==> src/rtl/scan_reg_pkg.sv <==
// Shared definitions for the scan-testable register bank: operating-mode
// encodings and elaboration-time helpers (chain sizing, log2, parity).
package scan_reg_pkg;

  localparam logic MODE_FUNC  = 1'b0;
  localparam logic MODE_SHIFT = 1'b1;

  // Widest word the parity helper accepts; callers zero-extend into it.
  localparam int PAR_MAXW = 64;

  // Flops per chain when TOTAL bits are spread over n chains (rounded up).
  function automatic int chain_len(input int total, input int n);
    return (total + n - 1) / n;
  endfunction

  function automatic int clog2(input int value);
    int r;
    r = 0;
    for (int v = value - 1; v > 0; v = v >> 1) r++;
    return r;
  endfunction

  // Even-parity bit: makes the total count of ones (data + parity) even.
  function automatic logic parity(input logic [PAR_MAXW-1:0] data);
    return ^data;
  endfunction

endpackage

==> src/rtl/scan_shift_ctr.sv <==
// Shift counter for the register-bank scan chains. Counts consecutive shift
// cycles and raises a one-cycle shift_done after CHAIN_LEN of them, i.e. when
// a complete chain load/unload has happened. Any gap resets the count.
module scan_shift_ctr
  import scan_reg_pkg::*;
#(
  parameter int CHAIN_LEN = 16
) (
  input  logic clk,
  input  logic reset,
  input  logic shift,
  output logic shift_done
);

  localparam int CW = (clog2(CHAIN_LEN) < 1) ? 1 : clog2(CHAIN_LEN);
  localparam logic [CW-1:0] LAST = CW'(CHAIN_LEN - 1);

  logic [CW-1:0] count;

  // Count shift cycles; wrap and flag on the last position, clear on any gap.
  always_ff @(posedge clk) begin
    if (reset) begin
      count      <= '0;
      shift_done <= 1'b0;
    end else if (shift) begin
      if (count == LAST) begin
        count      <= '0;
        shift_done <= 1'b1;
      end else begin
        count      <= count + CW'(1);
        shift_done <= 1'b0;
      end
    end else begin
      count      <= '0;
      shift_done <= 1'b0;
    end
  end

endmodule

==> src/rtl/scan_reg_bank.sv <==
// Scan-testable register bank: DEPTH words of WIDTH bits with a functional
// write port and a registered read port. All storage lives directly in
// N_CHAINS balanced scan chains; flattened bit k sits in chain k%N_CHAINS at
// position k/N_CHAINS, and unused tail positions are padding flops.
// Optional build macro: SCAN_REG_PARITY_EN adds a stored even-parity bit per
// word (scanned like data) and drives rd_err with the registered mismatch.
module scan_reg_bank
  import scan_reg_pkg::*;
#(
  parameter int WIDTH    = 8,
  parameter int DEPTH    = 4,
  parameter int N_CHAINS = 2,
  parameter int AW       = 2
) (
  input  logic                clk,
  input  logic                reset,
  input  logic                test_mode,
  input  logic                scan_en,
  input  logic [N_CHAINS-1:0] scan_in,
  output logic [N_CHAINS-1:0] scan_out,
  output logic                shift_done,
  input  logic                wr_en,
  input  logic [AW-1:0]       wr_addr,
  input  logic [WIDTH-1:0]    wr_data,
  input  logic [AW-1:0]       rd_addr,
  output logic [WIDTH-1:0]    rd_data,
  output logic                rd_err
);

`ifdef SCAN_REG_PARITY_EN
  localparam int PAR_BITS = 1;
`else
  localparam int PAR_BITS = 0;
`endif
  localparam int WB        = WIDTH + PAR_BITS;
  localparam int TOTAL     = DEPTH * WB;
  localparam int CHAIN_LEN = chain_len(TOTAL, N_CHAINS);

  logic [N_CHAINS-1:0][CHAIN_LEN-1:0] chain_q;
  logic [TOTAL-1:0]                   flat;
  logic [WB-1:0]                      wr_word;
  logic [WB-1:0]                      rd_word;
  logic                               mode;
  logic                               wr_hit;

  assign mode   = (test_mode && scan_en) ? MODE_SHIFT : MODE_FUNC;
  assign wr_hit = wr_en && (int'(wr_addr) < DEPTH);

`ifdef SCAN_REG_PARITY_EN
  assign wr_word = {parity(PAR_MAXW'(wr_data)), wr_data};
`else
  assign wr_word = wr_data;
`endif

  // Word-ordered view of the storage, unscrambled from the chain layout.
  for (genvar k = 0; k < TOTAL; k++) begin : g_flat
    assign flat[k] = chain_q[k % N_CHAINS][k / N_CHAINS];
  end

  // Last flop of each chain drives the chain output with no logic after it.
  for (genvar c = 0; c < N_CHAINS; c++) begin : g_scan_out
    assign scan_out[c] = chain_q[c][CHAIN_LEN-1];
  end

  // Storage: reset clears everything, shift moves every chain one place
  // (padding included), otherwise a valid write updates the addressed word.
  always_ff @(posedge clk) begin
    if (reset) begin
      chain_q <= '0;
    end else if (mode == MODE_SHIFT) begin
      for (int c = 0; c < N_CHAINS; c++) begin
        chain_q[c][0] <= scan_in[c];
        for (int p = 1; p < CHAIN_LEN; p++) begin
          chain_q[c][p] <= chain_q[c][p-1];
        end
      end
    end else if (wr_hit) begin
      for (int k = 0; k < TOTAL; k++) begin
        if (k / WB == int'(wr_addr)) begin
          chain_q[k % N_CHAINS][k / N_CHAINS] <= wr_word[k % WB];
        end
      end
    end
  end

  // Read mux over the pre-write storage; out-of-range addresses read zero.
  always_comb begin
    rd_word = '0;
    for (int w = 0; w < DEPTH; w++) begin
      if (int'(rd_addr) == w) rd_word = flat[w*WB +: WB];
    end
  end

  // Registered read data; frozen while the chains are shifting.
  always_ff @(posedge clk) begin
    if (reset) begin
      rd_data <= '0;
    end else if (mode == MODE_FUNC) begin
      rd_data <= rd_word[WIDTH-1:0];
    end
  end

`ifdef SCAN_REG_PARITY_EN
  logic rd_err_q;

  // Parity check of the word being read, aligned with rd_data.
  always_ff @(posedge clk) begin
    if (reset) begin
      rd_err_q <= 1'b0;
    end else if (mode == MODE_FUNC) begin
      rd_err_q <= ^rd_word;
    end
  end

  assign rd_err = rd_err_q;
`else
  assign rd_err = 1'b0;
`endif

  scan_shift_ctr #(
    .CHAIN_LEN(CHAIN_LEN)
  ) u_shift_ctr (
    .clk       (clk),
    .reset     (reset),
    .shift     (mode == MODE_SHIFT),
    .shift_done(shift_done)
  );

endmodule

==> config.mk <==
export PLATFORM = ihp-sg13g2
export DESIGN_NAME = scan_reg_bank
export DESIGN_NICKNAME = d
export VERILOG_FILES = /design/src/rtl/scan_reg_pkg.sv /design/src/rtl/scan_shift_ctr.sv /design/src/rtl/scan_reg_bank.sv
export SDC_FILE = /design/constraint.sdc
export NUM_CORES = 1
export LEC_CHECK = 0
export ABC_AREA = 1
export BUFFER_PORTS_ARGS = -buffer_cell sg13g2_buf_2
export CORE_ASPECT_RATIO = 1.1
export CORE_MARGIN = 20
export CORE_UTILIZATION = 40
export DETAILED_ROUTE_END_ITERATION = 10
export GPL_ROUTABILITY_DRIVEN = 0
export PLACE_DENSITY_LB_ADDON = 0.3
export SKIP_LAST_GASP = 1
export SLEW_MARGIN = 20
export SYNTH_ARGS = -nofsm -noshare
export SYNTH_HDL_FRONTEND = slang
export SYNTH_SLANG_ARGS = --single-unit
==> constraint.sdc <==
create_clock -name clk -period 0.9 [get_ports clk]
set_input_delay 0.135 -clock clk [delete_from_list [all_inputs] [get_ports clk]]
set_output_delay 0.135 -clock clk [all_outputs]
set_load 0.05 [all_outputs]
==> results.md, run 1 <==
* Final Net Count at 467
* Final Skew at 0.004307 ns
* Worst EP arrival at 0.88 ns
* Max cap viols at 0
* Root Driver: buf_4
* Final Hold Violating Endpoints at 0
* Placed Area at 0.005509 mm^2
* CP max stage delay at 0.15 ns
* Count of pins over their slew limit at 0
* Antenna violation net count after detailed routing at 0
* Most frequent cell after synthesis: nand3_1
* Clock transition at path regs at 0.05 ns
* Kind of critical path: in2reg
* Relative slew slack at 89.71%
* Sw Ratio at 19.39%
* H-tree depth at 3
* Max-fanout violation count at 0
* Starting DRT DRC Count at 107
* Via count at 2539
* Clk sink count at 45
* Die height at 155.7 um
* Vias/cell at 5.655
* Final setup viols at 0
* Core Box Area at 0.01147 mm^2
* Power share of the combinational group at 11.7%
* Cells after synthesis at 348
* GRT Resource Usage Total at 6.078%
* P_leak at 384.4 nW
* Synth top cells by count: nand3_1, nand2_1, dfrbpq_1, a21oi_1, nor2_1
* F_max at 1.291 GHz
* Filler instances at 697
* DRC Markers at 0
* Rows at 29
* Area leader, netlist: dfrbpq_1
* Final Cell Area at 0.005655 mm^2
* DP Wirelength at 8.048 mm
* Area of the die at 0.02262 mm^2
* CTS tree: done
* Worst path top cell family by delay: buffers and inverters
* Post_cts resized at 0
* Post-synthesis sequential area ratio at 45.25%
* Number of synthesized register bits at 45
* Flop pwr share at 68.7%
* DRT Wirelength at 9.756 mm
* Chip width at 145.2 um
* Postcts setup bufs at 0
* First-pass GRT wire length at 15.52 mm
* Grt ovf at 0
* Netlist cell types at 19
* Hold buffer count at CTS at 0
* Crit path capture type: flip-flop
* Number of global-route vias before repair at 2542
* RSZ-0062 raised after global routing: no
* Ys flop type: dfrbpq_1
* Startpoint Class: primary input
* Crit path required time at 1.01 ns
* Yosys warns at 1
* Critical Path Slowest Stage Cell: buf_1
* Ports at 31
* Worst-Skew Late Latency at 0.23 ns
* Status: complete, no violations
* Clk buf depth at 2
* Most area-consuming cells after synthesis: dfrbpq_1, nand3_1, nand2_1
* Drt wl/cell at 21.73 um
* Crit path buf inv count at 4
* Pin count of the biggest net entering global routing at 9
* Post-Route Utilization at 49.30%
* Hold Path Class: in2reg
* Average size of a mapped cell at 14.00 um^2
* Crit path cell chain: buf_2 -> buf_2 -> buf_4 -> buf_1 -> nand3_1 -> nand2_1 -> nand2_1 -> a21oi_1
* CTS Buf Count at 9
* Metal2 Wirelength at 5.028 mm
* Actual slew at the worst max-slew pin at 0.2581 ns
* N_taps at 0
* Final critical-path share of the clock period at 86.09%
* Cell Int Power at 3.371 mW
* Switching pwr at 810.8 uW
* Reg area at 0.002205 mm^2
* Clock power share at 19.6%
* Mapped Area at 0.004872 mm^2
* 1st-pass router iterations at 4
* Multi-input gate area at 0.002188 mm^2
* Routed Metal3 length at 4.279 mm
* Pwr Density at 739.5 mW/mm^2
* Total power at 4.182 mW
* Yosys top cell area share at 45.25%
* Initial antenna violation count at 0
* Peak fanout along the critical path at 8
* Worst vdd ir at 8128 uV
* Initial Utilization at 42.47%
* Metal4 wire length at 448 um
* Area Overhead vs Synth at 16.09%
* Min Tclk post-route at 0.7748 ns
* Inserted Diodes at 0
* Fraction of layout cells with a size suffix above 1 at 16.48%
* Number of port buffers at 29
[power by group through the flow]
stage          Sequential [mW]  Clock (mW)  Combinational, mW
6_report                  2.87       0.822              0.488
5_1_grt                   2.88       0.926              0.540
4_1_cts                   2.87       0.850              0.483
3_5_place_dp              2.91           0              0.482
3_3_place_gp              2.91           0              0.476
2_1_floorplan             2.92           0              0.317
[flip-flops by register name, summed over array words and instances (netlist names)]
name                    flops
u_shift_ctr.count           4
scan_out                    2
u_shift_ctr.shift_done      1
rd_data                     8
chain_q                    30
[routing by layer]
layer | up-vias | global-route usage, % | share of wire [%]
Metal1 | 1353 | - | -
Metal4 | 0 | 0.1250 | 4.6
Metal5 | - | 0 | 0
Metal2 | 1121 | 15.42 | 52
Metal3 | 65 | 9.544 | 44
[stage by stage]
step                hold WS, ns  instances  TNS (ns)  worst slack, ns
floorplan                0.2448        392         0           0.1760
global placement         0.2565        436         0         0.008806
finish                   0.1035        449         0           0.1252
detailed placement       0.2583        437   -0.5964         -0.09235
global route            0.09189        449         0          0.06898
CTS                      0.1009        449         0           0.1475
[placed cells by master, fill, tap and decap left out, drive strengths merged]
cell | netlist | routed
nand3 | 90 | 90
nand2 | 90 | 90
buf | 28 | 82
dfrbpq | 45 | 45
tiehi | 1 | 45
a21oi | 35 | 35
nor2 | 18 | 18
inv | 15 | 18
o21ai | 12 | 12
nor2b | 7 | 7
nor3 | 6 | 6
tielo | 1 | 1
[final timing paths]
path / end / cells past startpoint / startpoint / slack [ns]
setup / recovery: chain_q[26] / 8 / test_mode / 0.13
hold / removal: chain_q[6] / 2 / reset / 0.10
setup reg to reg: u_shift_ctr.count[0] / 5 / u_shift_ctr.count[0] / 0.18
hold reg to reg: u_shift_ctr.count[0] / 1 / u_shift_ctr.count[0] / 0.27
[cells by family (layout without fill, tap and decap cells)]
group           Yosys count  after routing  share of synthesized area [%]
buf+inv                  43            100                          9.534
other cells               2             46                         0.2980
flops                    45             45                          45.25
simple gates            211            211                          36.16
compound gates           47             47                          8.752
[layout make-up]
class                      instances  share of cell area (%)
multi-input combinational        258                   38.69
sequential                        45                   38.98
tie                               46                   5.903
clock buffer                       9                   2.310
clock inverter                     3                  0.2887
inverter                          15                   1.508
timing repair buffer              73                   12.32
No activity file was read; power rests on OpenSTA's default activity.
==> inputs of run 2 (changes only) <==
CELL_PAD_IN_SITES_DETAIL_PLACEMENT = 0   (was not set)
CELL_PAD_IN_SITES_GLOBAL_PLACEMENT = 1   (was not set)
==> results.md, run 2 (synthesis results as in run 1) <==
* Status: complete, no violations (unchanged)
* Cell Count, Final, Fillers Out at 453 (was 449)
* Fraction of layout cells with a size suffix above 1 at 15.45% (was 16.48%)
* Root Driver: buf_4 (unchanged)
* Top flop regs: chain_q x30, rd_data x8, u_shift_ctr.count x4 (unchanged)
* Startpoint Class: primary input (unchanged)
* Final critical-path share of the clock period at 89.08% (was 86.09%)
* Final Skew at 0.004400 ns (was 0.004307 ns)
* Antenna violation net count after detailed routing at 0 (unchanged)
* GRT Resource Usage Total at 6.763% (was 6.078%)
* Ports at 31 (unchanged)
* P_leak at 376.5 nW (was 384.4 nW)
* Crit path cell chain: buf_2 -> nand2_2 -> buf_8 -> buf_1 -> buf_1 -> o21ai_1 -> nor2_1 -> nor2_1 (was buf_2 -> buf_2 -> buf_4 -> buf_1 -> nand3_1 -> nand2_1 -> nand2_1 -> a21oi_1)
* 1st-pass router iterations at 4 (unchanged)
* DRC Markers at 0 (unchanged)
* Max cap viols at 0 (unchanged)
* Min Tclk post-route at 0.8017 ns (was 0.7748 ns)
* H-tree depth at 3 (unchanged)
* Postcts setup bufs at 0 (unchanged)
* Post-Route Utilization at 49.37% (was 49.30%)
* Crit path buf inv count at 4 (unchanged)
* Number of global-route vias before repair at 2664 (was 2542)
* First-pass GRT wire length at 17.00 mm (was 15.52 mm)
* Count of pins over their slew limit at 0 (unchanged)
* Drt wl/cell at 23.08 um (was 21.73 um)
* Inst Count DP at 441 (was 437)
* Starting DRT DRC Count at 118 (was 107)
* Area Overhead vs Synth at 16.24% (was 16.09%)
* Most frequent cells in the layout: nand3_1, nand2_1, dfrbpq_1, tiehi, buf_2 (unchanged)
* N_taps at 0 (unchanged)
* Actual slew at the worst max-slew pin at 0.2566 ns (was 0.2581 ns)
* Initial antenna violation count at 0 (unchanged)
* Pwr Density at 744.0 mW/mm^2 (was 739.5 mW/mm^2)
* Crit path capture type: flip-flop (unchanged)
* CP max stage delay at 0.17 ns (was 0.15 ns)
* Pin count of the biggest net entering global routing at 9 (unchanged)
* Number of port buffers at 29 (unchanged)
* Clk sink count at 45 (unchanged)
* CTS Buf Count at 9 (unchanged)
* Chip width at 145.2 um (unchanged)
* Peak fanout along the critical path at 8 (unchanged)
* Max FFs per register at 30 (unchanged)
* Area of the die at 0.02262 mm^2 (unchanged)
* Worst EP arrival at 0.92 ns (was 0.88 ns)
* Rows at 29 (unchanged)
* Inserted Diodes at 0 (unchanged)
* DP Wirelength at 8.336 mm (was 8.048 mm)
* Relative slew slack at 89.77% (was 89.71%)
* Setup TNS at 0 ns (unchanged)
* Post_cts resized at 0 (unchanged)
* Kind of critical path: in2reg (unchanged)
* Grt ovf at 0 (unchanged)
* RSZ-0062 raised after global routing: no (unchanged)
* Crit path required time at 1.02 ns (was 1.01 ns)
* Hold Path Class: in2reg (unchanged)
* Final Hold Violating Endpoints at 0 (unchanged)
* Clock transition at path regs at 0.05 ns (about the same)
* Most common cell after layout, fill and taps aside: nand3_1 (unchanged)
* Final Net Count at 471 (was 467)
* Die height at 155.7 um (unchanged)
* F_max at 1.247 GHz (was 1.291 GHz)
* Core Box Area at 0.01147 mm^2 (unchanged)
* Most flops, register: chain_q (unchanged)
* Critical Path Slowest Stage Cell: buf_1 (unchanged)
* Worst-Skew Late Latency at 0.24 ns (was 0.23 ns)
* Hold buffer count at CTS at 0 (unchanged)
* CTS tree: done (unchanged)
* DRT Wirelength at 10.45 mm (was 9.756 mm)
* Clk buf depth at 2 (unchanged)
* Worst path top cell family by delay: buffers and inverters (unchanged)
* Worst vdd ir at 8993 uV (was 8128 uV)
* Vias/cell at 5.543 (was 5.655)
* Max-fanout violation count at 0 (unchanged)
* Initial Utilization at 42.47% (unchanged)
* Final setup viols at 0 (unchanged)
* Via count at 2511 (was 2539)
* Filler instances at 733 (was 697)
## run 2: changes by cell type in the layout (fill, tap and decap cells not counted), sizes merged
cell / delta
buf: +4
## run 2: tightest hold or removal path, cell delays in order
cell and delay (ns):
buf_2 0.09, nor2_2 0.06, o21ai_1 0.04, nor2b_1 0.03
## run 2: metrics by stage
step / power [mW] / hold slack [ns] / area (um^2) / setup slack (ns)
floorplan: 3.239 / 0.2448 / 5191 / 0.1760
global placement: 3.389 / 0.2580 / 5509 / -0.008238
detailed placement: 3.397 / 0.2606 / 5516 / -0.1715
CTS: 4.239 / 0.1540 / 5663 / 0.08353
global route: 4.386 / 0.1566 / 5663 / 0.002741
finish: 4.213 / 0.1540 / 5663 / 0.09826
## run 2: worst paths after layout
path                   startpoint                   end  slack, ns  cells after the start
max                       scan_en            chain_q[0]        0.1                      8
min                         reset  u_shift_ctr.count[2]       0.15                      4
max reg2reg  u_shift_ctr.count[0]  u_shift_ctr.count[3]       0.17                      5
min reg2reg  u_shift_ctr.count[0]  u_shift_ctr.count[0]       0.27                      1
## run 2: routing by layer
layer   vias to the layer above  global-route usage [%]  wire (um)
Metal5                        -                       0          2
Metal3                       33                   10.62       4812
Metal2                     1119                   17.29       5542
Metal4                        2                       0         95
Metal1                     1357                       -          -
## run 2: where the power goes
| group | internal, mW | switching [mW] |
|---|---|---|
| logic | 0.169 | 0.322 |
| registers | 2.82 | 0.0516 |
| clock network | 0.378 | 0.471 |
| total | 3.37 | 0.845 |
## run 2: final cells by class
type,count,area [um^2],area share (%)
repair buffers,77,704.0,12.43
clock buffers,9,130.6,2.307
tie cells,46,333.8,5.896
multi-input cells,258,2188,38.64
inverters,15,85.28,1.506
clock inverters,3,16.33,0.2884
flip-flops and latches,45,2205,38.93
==> inputs of run 3 (changes only) <==
--- a/config.mk
+++ b/config.mk
@@ -18,3 +18,3 @@
 export SKIP_LAST_GASP = 1
-export SLEW_MARGIN = 20
+export SLEW_MARGIN = 10
 export SYNTH_ARGS = -nofsm -noshare
==> constraint.sdc (replaced) <==
create_clock -name clk -period 0.9 [get_ports clk]
set_input_delay 0.045 -clock clk [delete_from_list [all_inputs] [get_ports clk]]
set_output_delay 0.045 -clock clk [all_outputs]
set_load 0.05 [all_outputs]
==> results.md, run 3 (synthesis results as in run 1) <==
* DRC Markers at 0 (unchanged)
* Hold Path Class: in2reg (unchanged)
* Worst EP arrival at 0.91 ns (was 0.92 ns)
* Max-fanout violation count at 0 (unchanged)
* Register-to-register path setup slack at 0.18 ns (was 0.17 ns)
* Die height at 155.7 um (unchanged)
* First-pass GRT wire length at 16.11 mm (was 17.00 mm)
* GRT Resource Usage Total at 6.372% (was 6.763%)
* Core Box Area at 0.01147 mm^2 (unchanged)
* Inserted Diodes at 0 (unchanged)
* Final Net Count at 463 (was 471)
* Root Driver: buf_4 (unchanged)
* Initial Utilization at 42.47% (unchanged)
* Power share of the combinational group at 11.0% (was 11.6%)
* Multi-input gate area at 0.002188 mm^2 (unchanged)
* Antenna violation net count after detailed routing at 0 (unchanged)
* 1st-pass router iterations at 4 (unchanged)
* Most flops, register: chain_q (unchanged)
* Min Tclk post-route at 0.7887 ns (was 0.8017 ns)
* Worst vdd ir at 16010 uV (was 8993 uV)
* Filler instances at 741 (was 733)
* Post_cts resized at 0 (unchanged)
* Area Overhead vs Synth at 14.04% (was 16.24%)
* P_leak at 378.8 nW (was 376.5 nW)
* Pwr Density at 753.3 mW/mm^2 (was 744.0 mW/mm^2)
* Vias/cell at 5.542 (was 5.543)
* Area of the die at 0.02262 mm^2 (unchanged)
* Final Hold Violating Endpoints at 0 (unchanged)
* Final WS setup at 0.1113 ns (was 0.09826 ns)
* FF-to-FF Start: u_shift_ctr.count[0] (unchanged)
* Clk sink count at 45 (unchanged)
* Max FFs per register at 30 (unchanged)
* Metal4 wire length at 386 um (was 95 um)
* N_taps at 0 (unchanged)
* Most common cell after layout, fill and taps aside: nand3_1 (unchanged)
* Peak fanout along the critical path at 6 (was 8)
* Relative slew slack at 89.26% (was 89.77%)
* Ports at 31 (unchanged)
* Number of port buffers at 29 (unchanged)
* Crit path capture type: flip-flop (unchanged)
* Clock power share at 20.3% (was 20.2%)
* Top flop regs: chain_q x30, rd_data x8, u_shift_ctr.count x4 (unchanged)
* CTS Buf Count at 9 (unchanged)
* Sw Ratio at 19.88% (was 20.05%)
* Kind of critical path: in2reg (unchanged)
* Max cap viols at 0 (unchanged)
* Actual slew at the worst max-slew pin at 0.2693 ns (was 0.2566 ns)
* Count of pins over their slew limit at 0 (unchanged)
* DP Wirelength at 7.991 mm (was 8.336 mm)
* Worst reg2reg path depth at 5 (unchanged)
* Most frequent cells in the layout: nand3_1, nand2_1, dfrbpq_1, tiehi, buf_2 (unchanged)
* H-tree depth at 3 (unchanged)
* Switching pwr at 832.2 uW (was 844.6 uW)
* Cell Int Power at 3.353 mW (was 3.368 mW)
* Chip width at 145.2 um (unchanged)
* Pin count of the biggest net entering global routing at 9 (unchanged)
* R2R Path End: u_shift_ctr.count[3] (unchanged)
* Final critical-path share of the clock period at 87.63% (was 89.08%)
* Number of global-route vias before repair at 2538 (was 2664)
* Metal2 Wirelength at 4.905 mm (was 5.542 mm)
* Grt ovf at 0 (unchanged)
* Startpoint Class: primary input (unchanged)
* Drt wl/cell at 22.38 um (was 23.08 um)
* Crit path required time at 1.02 ns (about the same)
* Via count at 2466 (was 2511)
* Clock transition at path regs at 0.05 ns (about the same)
* Initial antenna violation count at 0 (unchanged)
* F_max at 1.268 GHz (was 1.247 GHz)
* CTS tree: done (unchanged)
* DRT Wirelength at 9.958 mm (was 10.45 mm)
* Worst Setup SP: reset (was scan_en)
* Clk buf depth at 2 (unchanged)
* Crit path capture: rd_data[3] (was chain_q[0])
* RSZ-0062 raised after global routing: no (unchanged)
* Flop pwr share at 68.6% (was 68.2%)
* Rows at 29 (unchanged)
* Setup TNS at 0 ns (unchanged)
* Fraction of layout cells with a size suffix above 1 at 14.16% (was 15.45%)
* Routed Metal3 length at 4.643 mm (was 4.812 mm)
* Final Skew at 0.008201 ns (was 0.004400 ns)
* Worst-Skew Late Latency at 0.24 ns (about the same)
* Place WS at 0.06733 ns (was -0.1715 ns)
* Status: complete, no violations (unchanged)
* Final setup viols at 0 (unchanged)
* Reg area at 0.002205 mm^2 (unchanged)
* Starting DRT DRC Count at 120 (was 118)
run 3: cell count changes in the layout (fill, tap and decap cells not counted), sizes merged:
cell / before / now
buf: 86 / 77
dlygate4sd3: 0 / 1
run 3: worst max-delay path, cell delays in order:
cell           delay, ns
dlygate4sd3_1       0.36
buf_2               0.11
inv_1               0.13
buf_2               0.14
o21ai_1             0.06
nor2_1              0.06
run 3: what timing repair did:
action	in CTS	in global routing
endpoints found under the setup margin	0	0
hold buffers	1	0
setup buffers	0	0
hold endpoints to repair	2	0
run 3: area by class of cell:
cell class              count  share of cell area, %
inverters                  15                  1.535
flip-flops and latches     45                  39.68
clock inverters             3                 0.2939
tie cells                  46                  6.009
clock buffers               9                  2.351
multi-input cells         258                  39.39
repair buffers             69                  10.74
run 3: how the worst min path moves through the flow:
stage,slack (ns),start,to,depth (start not counted)
final,0.08,scan_in[0],chain_q[0],5
after floorplan,0.24,wr_data[2],chain_q[13],4
after detailed placement,0.23,reset,chain_q[27],2
after CTS,0.07,scan_in[0],chain_q[0],5
after global placement,0.23,reset,chain_q[27],2
after global routing,0.09,scan_in[0],chain_q[0],5
run 3: power groups by stage:
stage | Combinational [mW] | Clock (mW) | Sequential, mW
finish | 0.462 | 0.850 | 2.87
global route | 0.523 | 0.950 | 2.88
CTS | 0.464 | 0.878 | 2.87
detailed placement | 0.460 | 0 | 2.91
global placement | 0.460 | 0 | 2.91
floorplan | 0.317 | 0 | 2.92
run 3: per-layer routing:
metal | global-route usage, % | share of wire [%]
Metal2 | 15.77 | 49
Metal3 | 10.39 | 47
Metal4 | 0 | 3.9
Metal5 | 0 | 0.22
run 3: through the flow:
step	cell area, um^2	power, mW	instances	hold WS, ns	utilization, %
floorplan	5191	3.239	392	0.2379	-
global placement	5392	3.371	432	0.2279	47.01
detailed placement	5392	3.370	432	0.2341	47.01
CTS	5556	4.216	445	0.06924	48.43
global route	5556	4.352	445	0.08676	48.43
finish	5556	4.185	445	0.08219	48.43
